==> src/rtl/pe_layer_scheduler.sv <==
`default_nettype none
// +--------------------------------------------------------------------------+
// | pe_layer_scheduler: serial top/second visible-layer picker for one pixel |
// | Rev 1.0                                                                  |
// +--------------------------------------------------------------------------+
module pe_layer_scheduler #(
  parameter int NUM_LAYERS = 5,
  parameter int PRIO_W     = 2,
  parameter int COLOR_W    = 15,
  parameter int IDX_W      = 3
) (
  input  logic                          clk,
  input  logic                          rst,
  input  logic                          start,
  input  logic [NUM_LAYERS-1:0]         layer_valid,
  input  logic [NUM_LAYERS*PRIO_W-1:0]  layer_prio,
  input  logic [NUM_LAYERS*COLOR_W-1:0] layer_color,
  input  logic [COLOR_W-1:0]            backdrop_color,
  output logic                          busy,
  output logic                          done,
  output logic [IDX_W-1:0]              top_layer,
  output logic [COLOR_W-1:0]            top_color,
  output logic [IDX_W-1:0]              second_layer,
  output logic [COLOR_W-1:0]            second_color
);

  localparam int CNT_W = (NUM_LAYERS > 1) ? $clog2(NUM_LAYERS) : 1;
  localparam logic [IDX_W-1:0]  C_BACKDROP   = IDX_W'(NUM_LAYERS);
  localparam logic [IDX_W-1:0]  C_OBJ_IDX    = IDX_W'(NUM_LAYERS - 1);
  localparam logic [PRIO_W:0]   C_PRIO_WORST = {1'b1, {PRIO_W{1'b0}}};
  localparam logic [CNT_W-1:0]  C_LAST_STEP  = CNT_W'(NUM_LAYERS - 1);

  typedef enum logic [1:0] {
    ST_IDLE = 2'd0,
    ST_SCAN = 2'd1,
    ST_DONE = 2'd2
  } state_t;

  state_t                        r_state;
  logic [CNT_W-1:0]              r_step;
  logic [NUM_LAYERS-1:0]         r_valid;
  logic [NUM_LAYERS*PRIO_W-1:0]  r_prio;
  logic [NUM_LAYERS*COLOR_W-1:0] r_color;

  logic [IDX_W-1:0]   r_best_idx,   r_sec_idx;
  logic [PRIO_W:0]    r_best_prio,  r_sec_prio;
  logic [COLOR_W-1:0] r_best_color, r_sec_color;

  logic               r_busy, r_done;
  logic [IDX_W-1:0]   r_top_layer, r_second_layer;
  logic [COLOR_W-1:0] r_top_color, r_second_color;

  logic [PRIO_W-1:0]  w_prio_arr  [NUM_LAYERS];
  logic [COLOR_W-1:0] w_color_arr [NUM_LAYERS];

  for (genvar gi = 0; gi < NUM_LAYERS; gi++) begin : g_unpack
    assign w_prio_arr[gi]  = r_prio[gi*PRIO_W +: PRIO_W];
    assign w_color_arr[gi] = r_color[gi*COLOR_W +: COLOR_W];
  end

  // Step 0 visits OBJ so that it wins equal-priority ties against every BG.
  logic [IDX_W-1:0]   w_cand_idx;
  logic               w_cand_valid;
  logic [PRIO_W:0]    w_cand_prio;
  logic [COLOR_W-1:0] w_cand_color;

  assign w_cand_idx   = (r_step == '0) ? C_OBJ_IDX : (IDX_W'(r_step) - IDX_W'(1));
  assign w_cand_valid = r_valid[w_cand_idx];
  assign w_cand_prio  = {1'b0, w_prio_arr[w_cand_idx]};
  assign w_cand_color = w_color_arr[w_cand_idx];

  logic [IDX_W-1:0]   w_best_idx_nxt,   w_sec_idx_nxt;
  logic [PRIO_W:0]    w_best_prio_nxt,  w_sec_prio_nxt;
  logic [COLOR_W-1:0] w_best_color_nxt, w_sec_color_nxt;

  always_comb begin
    w_best_idx_nxt   = r_best_idx;
    w_best_prio_nxt  = r_best_prio;
    w_best_color_nxt = r_best_color;
    w_sec_idx_nxt    = r_sec_idx;
    w_sec_prio_nxt   = r_sec_prio;
    w_sec_color_nxt  = r_sec_color;
    if (w_cand_valid) begin
      if (w_cand_prio < r_best_prio) begin
        w_sec_idx_nxt    = r_best_idx;
        w_sec_prio_nxt   = r_best_prio;
        w_sec_color_nxt  = r_best_color;
        w_best_idx_nxt   = w_cand_idx;
        w_best_prio_nxt  = w_cand_prio;
        w_best_color_nxt = w_cand_color;
      end else if (w_cand_prio < r_sec_prio) begin
        w_sec_idx_nxt    = w_cand_idx;
        w_sec_prio_nxt   = w_cand_prio;
        w_sec_color_nxt  = w_cand_color;
      end
    end
  end

  logic w_load;
  assign w_load = start && ((r_state == ST_IDLE) || (r_state == ST_DONE));

  always_ff @(posedge clk) begin
    if (rst) begin
      r_state        <= ST_IDLE;
      r_step         <= '0;
      r_valid        <= '0;
      r_prio         <= '0;
      r_color        <= '0;
      r_best_idx     <= C_BACKDROP;
      r_best_prio    <= C_PRIO_WORST;
      r_best_color   <= '0;
      r_sec_idx      <= C_BACKDROP;
      r_sec_prio     <= C_PRIO_WORST;
      r_sec_color    <= '0;
      r_busy         <= 1'b0;
      r_done         <= 1'b0;
      r_top_layer    <= C_BACKDROP;
      r_top_color    <= '0;
      r_second_layer <= C_BACKDROP;
      r_second_color <= '0;
    end else begin
      r_done <= 1'b0;
      // Snapshot makes the result independent of input changes after start.
      if (w_load) begin
        r_valid      <= layer_valid;
        r_prio       <= layer_prio;
        r_color      <= layer_color;
        r_best_idx   <= C_BACKDROP;
        r_best_prio  <= C_PRIO_WORST;
        r_best_color <= backdrop_color;
        r_sec_idx    <= C_BACKDROP;
        r_sec_prio   <= C_PRIO_WORST;
        r_sec_color  <= backdrop_color;
        r_step       <= '0;
      end
      case (r_state)
        ST_IDLE: begin
          if (start) begin
            r_state <= ST_SCAN;
            r_busy  <= 1'b1;
          end
        end
        ST_SCAN: begin
          r_best_idx   <= w_best_idx_nxt;
          r_best_prio  <= w_best_prio_nxt;
          r_best_color <= w_best_color_nxt;
          r_sec_idx    <= w_sec_idx_nxt;
          r_sec_prio   <= w_sec_prio_nxt;
          r_sec_color  <= w_sec_color_nxt;
          r_step       <= r_step + CNT_W'(1);
          // Publish from the next-state values so the final candidate counts.
          if (r_step == C_LAST_STEP) begin
            r_state        <= ST_DONE;
            r_done         <= 1'b1;
            r_top_layer    <= w_best_idx_nxt;
            r_top_color    <= w_best_color_nxt;
            r_second_layer <= w_sec_idx_nxt;
            r_second_color <= w_sec_color_nxt;
          end
        end
        ST_DONE: begin
          if (start) begin
            r_state <= ST_SCAN;
          end else begin
            r_state <= ST_IDLE;
            r_busy  <= 1'b0;
          end
        end
        default: begin
          r_state <= ST_IDLE;
          r_busy  <= 1'b0;
        end
      endcase
    end
  end

  assign busy         = r_busy;
  assign done         = r_done;
  assign top_layer    = r_top_layer;
  assign top_color    = r_top_color;
  assign second_layer = r_second_layer;
  assign second_color = r_second_color;

endmodule
`default_nettype wire

==> config.mk <==
export PLATFORM = asap7
export DESIGN_NAME = pe_layer_scheduler
export DESIGN_NICKNAME = d
export VERILOG_FILES = /design/src/rtl/pe_layer_scheduler.sv
export SDC_FILE = /design/constraint.sdc
export NUM_CORES = 1
export LEC_CHECK = 0
export ABC_CLOCK_PERIOD_IN_PS = 444
export BUFFER_PORTS_ARGS = -buffer_cell BUFx2_ASAP7_75t_R
export CAP_MARGIN = 15
export CORE_MARGIN = 0.75
export CORE_UTILIZATION = 30
export CORNER = TC
export CTS_CLUSTER_SIZE = 28
export DETAILED_ROUTE_END_ITERATION = 6
export PLACE_DENSITY_LB_ADDON = 0.12
export SYNTH_ARGS = -nofsm -noshare
export SYNTH_HDL_FRONTEND = slang
export SYNTH_SLANG_ARGS = --single-unit
==> constraint.sdc <==
# times in ps, capacitances in fF
create_clock -name clk -period 444 [get_ports clk]
set_input_delay 66.6 -clock clk [delete_from_list [all_inputs] [get_ports clk]]
set_output_delay 66.6 -clock clk [all_outputs]
set_load 1 [all_outputs]
## After elaboration in Yosys (flattened, before gate mapping)

Cells that the tools add are included.

| word-level totals | value |
|---|---|
| flip-flop bits (word level) | 175 |
| logic and storage cells | 88 |

| operators by class | value |
|---|---|
| $add $sub $neg | 2 |
| $lt $le $gt $ge | 4 |
| equal/unequal tests | 9 |
| muxes and demuxes | 43 |
| bitwise logic cells | 2 |
| reduce and logical (&&, ||, !) cells | 11 |

Operators by type and width:

| kind | count |
|---|---|
| 15-bit 2-to-1 mux | 10 |
| 3-bit 2-to-1 mux | 19 |
| 15-bit binary-select mux with 3-bit select | 1 |
| 2-bit != test, second input constant | 5 |
| 3-bit AND reduction | 3 |
| 2-bit 2-to-1 mux | 4 |
| 2-bit binary-select mux with 3-bit select | 1 |
| 2-bit by 3-bit less-than comparator with 1-bit output | 2 |
| 2-bit one-hot mux with 3 select lines | 1 |
| 1-bit 2-to-1 mux | 5 |
| 4-bit >= comparator, second input constant | 1 |
| 3-bit by 4-bit less-than comparator with 1-bit output, second input constant | 1 |
| 3-bit NOT with 4-bit output | 1 |
| 2-bit AND reduction | 2 |
| 3-bit by 1-bit adder with 3-bit output, second input constant | 1 |
| 1-bit binary-select mux with 3-bit select | 1 |
| 3-bit equality test, second input constant | 1 |
| 3-bit logical NOT | 1 |
| 3-bit != test, second input constant | 1 |
| 1-bit one-hot mux with 3 select lines | 1 |
| 3-bit by 1-bit subtractor with 3-bit output, second input constant | 1 |
| 2-bit by 1-bit equality test with 1-bit output, second input constant | 1 |
| 2-bit equality test, second input constant | 1 |
| 2-bit logical NOT | 1 |
| 5 further kinds | 5 |

## Logic depth before layout (Yosys ltp)

| logic depth | value |
|---|---|
| word-level depth | 11 |
| mapped depth | 12 |
| gate-level depth less buffers | 8 |

## Worst setup path before layout

Ideal clock, no wire load.

| timing path | value |
|---|---|
| kind | register -> register |
| start | reg r_step[1] |
| end | reg r_sec_prio[2] |
| arrival time | 376.6 ps |
| required time | 423.8 ps |
| slack | 47.2 ps |
| stages on the path, launching flop included | 12 |
| cell sequence | DFFHQNx1 > BUFx6f > OR2x6 > BUFx12f > OR3x1 > OA211x2 > AO21x2 > OA221x2 > BUFx6f > AO32x1 > NOR2x1 > OA31x2 |

| between the ends | value |
|---|---|
| word-level cells in the longest chain between the ends | 10 |
| elaborated cells between the ends (all ways) | 17 |
| classes of those cells | 1 x add/sub; 2 x order compare; 2 x eq/ne; 9 x mux; 1 x bitwise; 2 x reduce/logical |

Ends and longest elaborated chain:

| item | line | text |
|---|---|---|
| start, declared | 40 | `logic [CNT_W-1:0] r_step;` |
| start signal, assigned | 150 | `r_step <= r_step + CNT_W'(1);` |
| 3-bit by 1-bit subtractor with 3-bit output or 3-bit logical NOT (tied branches) | 67 | `assign w_cand_idx = (r_step == '0) ? C_OBJ_IDX : (IDX_W'(r_step) - IDX_W'(1));` |
| 3-bit 2-to-1 mux * | 67 |  |
| 3-bit NOT with 4-bit output (not written as such) | 69 | `assign w_cand_prio = {1'b0, w_prio_arr[w_cand_idx]};` |
| 2-bit binary-select mux with 3-bit select | 69 |  |
| 2-bit 2-to-1 mux (not written as such) (2 in a row) | 69 |  |
| 2-bit by 3-bit less-than comparator with 1-bit output | 84 | `if (w_cand_prio < r_best_prio) begin` |
| 3-bit 2-to-1 mux | 84 |  |
| 3-bit 2-to-1 mux | 83 | `if (w_cand_valid) begin` |
| 3-bit 2-to-1 mux | 136 | `case (r_state)` |
| end signal, assigned | 148 | `r_sec_prio <= w_sec_prio_nxt;` |
| end, declared | 46 | `logic [PRIO_W:0] r_best_prio, r_sec_prio;` |

Mark *: on every way between the ends. The rest lies on a longest branch, timed or not. The select of a mux whose other input is x is not followed.
A chain may end at the register's enable or synchronous reset.

## Worst setup path after layout

| timing path | value |
|---|---|
| start | reg r_step[0] |
| end | reg r_best_color[9] |

| between the ends | value |
|---|---|
| word-level cells in the longest chain between the ends | 10 |
| elaborated cells between the ends (all ways) | 16 |
| classes of those cells | 1 x add/sub; 1 x order compare; 12 x mux; 1 x bitwise; 1 x reduce/logical |

Ends and longest elaborated chain:

| item | line | text |
|---|---|---|
| 3-bit by 1-bit subtractor with 3-bit output or 3-bit logical NOT (tied branches) | 67 |  |
| 3-bit 2-to-1 mux * | 67 |  |
| 3-bit NOT with 4-bit output (not written as such) | 69, 70 |  |
| 2-bit binary-select mux with 3-bit select | 69 |  |
| 2-bit 2-to-1 mux (not written as such) (2 in a row) | 69 |  |
| 2-bit by 3-bit less-than comparator with 1-bit output | 84 |  |
| 15-bit 2-to-1 mux | 84 |  |
| 15-bit 2-to-1 mux * | 83 |  |
| 15-bit 2-to-1 mux * | 136 |  |
| end signal, assigned | 130 | `r_best_color <= backdrop_color;` |
| end signal, assigned | 146 | `r_best_color <= w_best_color_nxt;` |
| end, declared | 47 | `logic [COLOR_W-1:0] r_best_color, r_sec_color;` |

Marks and branches as above.

==> flow_summary_export.csv <==
group,metric,value,unit
outcome,status,"finished with violations",
outcome,violations,"max-slew violations",
worst_setup_path,r2r_cells,9,
sta,worstMarginPinSlew,454.6,ps
sta,fin_setup_tns,0,ps
finish,nets,1216,
global_routing,grt.total_usage,0.08805,
clock_network,cts.sinks,175,
clock_network,clk_latency,88,ps
floorplanning,die_h,22.15,um
floorplanning,fp.dieW,22.15,um
routing,drt_first_iter_violations,205,
sta,fin_crit_sh,0.9483,
synth,synth-compound-area-share,0.2631,
synth,syn_avg_cell_area,0.1263,um2
sta,fmax,2375,MHz
floorplanning,design.die.area,490.7,um2
clock_network,hold_buffers,0,
routing,drc_errors,0,
floorplanning,initial_core_util,0.3023,
power_and_ir_drop,power_density,7810,nW/um2
worst_setup_path,setup.worst_path.end_class,"flip-flop",
sta,rsz0062_at_grt,"false",
routing,num_vias,9767,
place,dp_worst_setup_slack,26.36,ps
clock_network,cts-buffers-inserted,17,
place,io_buffers,145,
clock_network,h-tree-depth,4,
place,gp_congestion,0.5483,
power_and_ir_drop,peakVddDrop,2.820,mV
global_routing,grt_max_degree,183,
worst_hold_path,min-delay-path-class,"in2reg",
global_routing,overflow,0,
worst_hold_path,hp-start,"layer_prio[1]",
finish,n_antenna_cell,0,
synth,synth_comb_area_leader,"compound AO/OA/AOI/OAI gates",
clock_network,path_clk_slew,18,ps
finish,drive_gt1_frac,0.3566,
flow_run,maxCapViolations,0,
global_routing,grt_pass1_wl,5.274,mm
floorplanning,core_area,423.3,um2
synth,yosysWarnings,1,
global_routing,grt_pass1_vias,8736,
sta,slew_viol_final,137,
power_and_ir_drop,p_total,1119,uW
synth,syn_inst,1013,
sta,hold_viol_final,0,
power_and_ir_drop,p_leak,0.1286,uW
clock_network,cts_setup_buffers,0,
worst_setup_path,worstSetupPathType,"reg2reg",
synth,synth_nets,1121,
floorplanning,io_pins,146,
clock_network,cts.repair.resized,0,
place,place_hpwl,2.446,mm
worst_setup_path,critPathRequiredTime,511,ps
worst_setup_path,critPathLaunchType,"flip-flop",
worst_setup_path,crit_fanout,45,
synth,ys_types,33,
worst_setup_path,rrSetupSlack,23,ps
worst_setup_path,rr_startpoint,"r_step[0]$_SDFFE_PP0P_",
sta,setup_ws,22.94,ps
routing,drtAntennaViolNets,0,
sta,setup_viol,0,
synth,synth_xor_area_frac,0.002507,
sta,fin_worst_skew,6.317,ps
clock_network,cts_root_buf,"BUFx4",
worst_hold_path,min_delay_path_depth,2,
routing,wire_per_inst,2.821,um
synth,ys_ff_latch,175,
routing,wl,3.585,mm
synth,synth-seq-area-share,0.3988,
sta,slew_headroom,-0.4208,
worst_setup_path,crit_arrival,488,ps
worst_hold_path,min_to,"r_prio[1]$_SDFFE_PP0P_",
worst_setup_path,regToRegEndpoint,"r_best_color[9]$_SDFFE_PP0P_",
routing,via_per_inst,7.685,
finish,area_delta_synth_final,12.01,%
synth,yosys.area_share.simple,0.2415,
sta,finalCriticalPeriod,421.1,ps
floorplanning,std_cell_rows,76,
clock_network,cts_tree,"built",
routing,drt-pass1-iter-count,4,
clock_network,cts_buffer_depth,2,
synth,syn_area,128.0,um2
synth,synthAdderAreaFrac,0.002051,
-- cell usage in the layout, fill, tap and decap left out, types with 25 or more instances in the layout --
cell type,Yosys,layout
NAND2x1,152,152
OR4x1,31,31
NOR2x1,26,26
AO21x1,40,40
AO32x1,36,36
OA21x2,57,57
OR3x1,79,79
OA211x2,98,98
BUFx2,88,148
AND2x2,25,25
INVx1,102,100
DFFHQNx1,175,175
-- Yosys cell counts, drive strengths merged --
library cell  count  area (um2)
AND3              8      0.6998
OA21             57       5.817
AND4             18       1.837
AO33              1      0.1458
DFFHQN          175       51.03
OA31              1      0.2187
XNOR2             2      0.3208
OA211            98       11.43
MAJ               2      0.2624
NOR2             26       2.274
OR2               5      0.5249
AOI21             6      0.6998
OA33              2      0.2916
AO21             41       3.601
NAND2           152       13.30
OAI21            17       1.983
INV             102       4.461
OR4              31       3.164
AND2             25       2.187
OAI22            15       2.187
OA22              1      0.1458
OA221             1      0.2333
BUF              94       7.319
AO32             36       4.199
OR3              79       6.911
AO221            17       2.479
AO31              1      0.2333
-- where the power goes --
group | switching, uW | internal, uW | total (uW)
registers | 22.7 | 506 | 529
clock network | 174 | 202 | 376
logic | 110 | 103 | 214
-- through the flow --
stage | cell area (um2) | hold WS (ps) | std cells | utilization
floorplan | 128.0 | 61.35 | 1013 | -
global placement | 138.6 | 63.50 | 1241 | 0.3274
detailed placement | 138.6 | 63.07 | 1241 | 0.3274
CTS | 143.3 | 5.550 | 1271 | 0.3386
global route | 143.3 | 2.204 | 1271 | 0.3386
finish | 143.3 | 9.994 | 1271 | 0.3386
-- layout make-up --
| type | count | area, um2 |
|---|---|---|
| fillers | 2103 | 280.0 |
| multi-input cells | 642 | 65.14 |
| flip-flops and latches | 175 | 51.03 |
| repair buffers | 170 | 13.46 |
| inverters | 102 | 4.505 |
| clock buffers | 26 | 4.461 |
| well taps | 152 | 4.432 |
| clock inverters | 4 | 0.2916 |
-- metal layers --
metal	wire length, um	share of wire	up-vias	GRT usage
M1	-	-	3756	-
M2	1611	0.45	5429	0.2203
M3	1649	0.46	495	0.1663
M4	253	0.071	85	0.02786
M5	71	0.020	2	0.01647
M6	0	0	0	0
M7	0	0	-	0
-- worst max-delay path: stages, from the launching register on --
cell	delay, ps
DFFHQNx1	77
OR2x6	49
OR3x1	32
OA211x2	43
AO21x2	31
OA221x2	42
BUFx6f	29
AND2x2	37
AO21x1	28
OAI22x1	16
-- registers in the layout, indices dropped and copies added, names as in the netlist --
name          flops
busy              1
done              1
r_best_color     15
r_best_idx        3
r_best_prio       3
r_color          75
r_prio           10
r_sec_color      15
r_sec_idx         3
r_sec_prio        3
r_state           2
r_step            3
r_valid           5
second_color     15
second_layer      3
top_color        15
top_layer         3
-- kinds of logic (layout without fill, tap and decap cells) --
group                    Yosys count  count (layout)
AND/OR/NAND/NOR                  344             344
AO/OA/AOI/OAI                    294             294
adder cells (fa/ha/maj)            2               2
buffers and inverters            196             302
XOR/XNOR                           2               2
flip-flops                       175             175
-- worst max-delay path by stage --
stage	startpoint	to
global route	r_step[0]$_SDFFE_PP0P_	r_best_color[9]$_SDFFE_PP0P_
CTS	r_step[0]$_SDFFE_PP0P_	second_color[14]$_SDFFE_PP0P_
detailed placement	r_step[0]$_SDFFE_PP0P_	second_color[14]$_SDFFE_PP0P_
finish	r_step[0]$_SDFFE_PP0P_	r_best_color[9]$_SDFFE_PP0P_
global placement	r_step[0]$_SDFFE_PP0P_	second_color[14]$_SDFFE_PP0P_
floorplan	r_step[1]$_SDFFE_PP0P_	r_sec_prio[2]$_SDFFE_PP1P_
(Power assumes the default switching activity.)
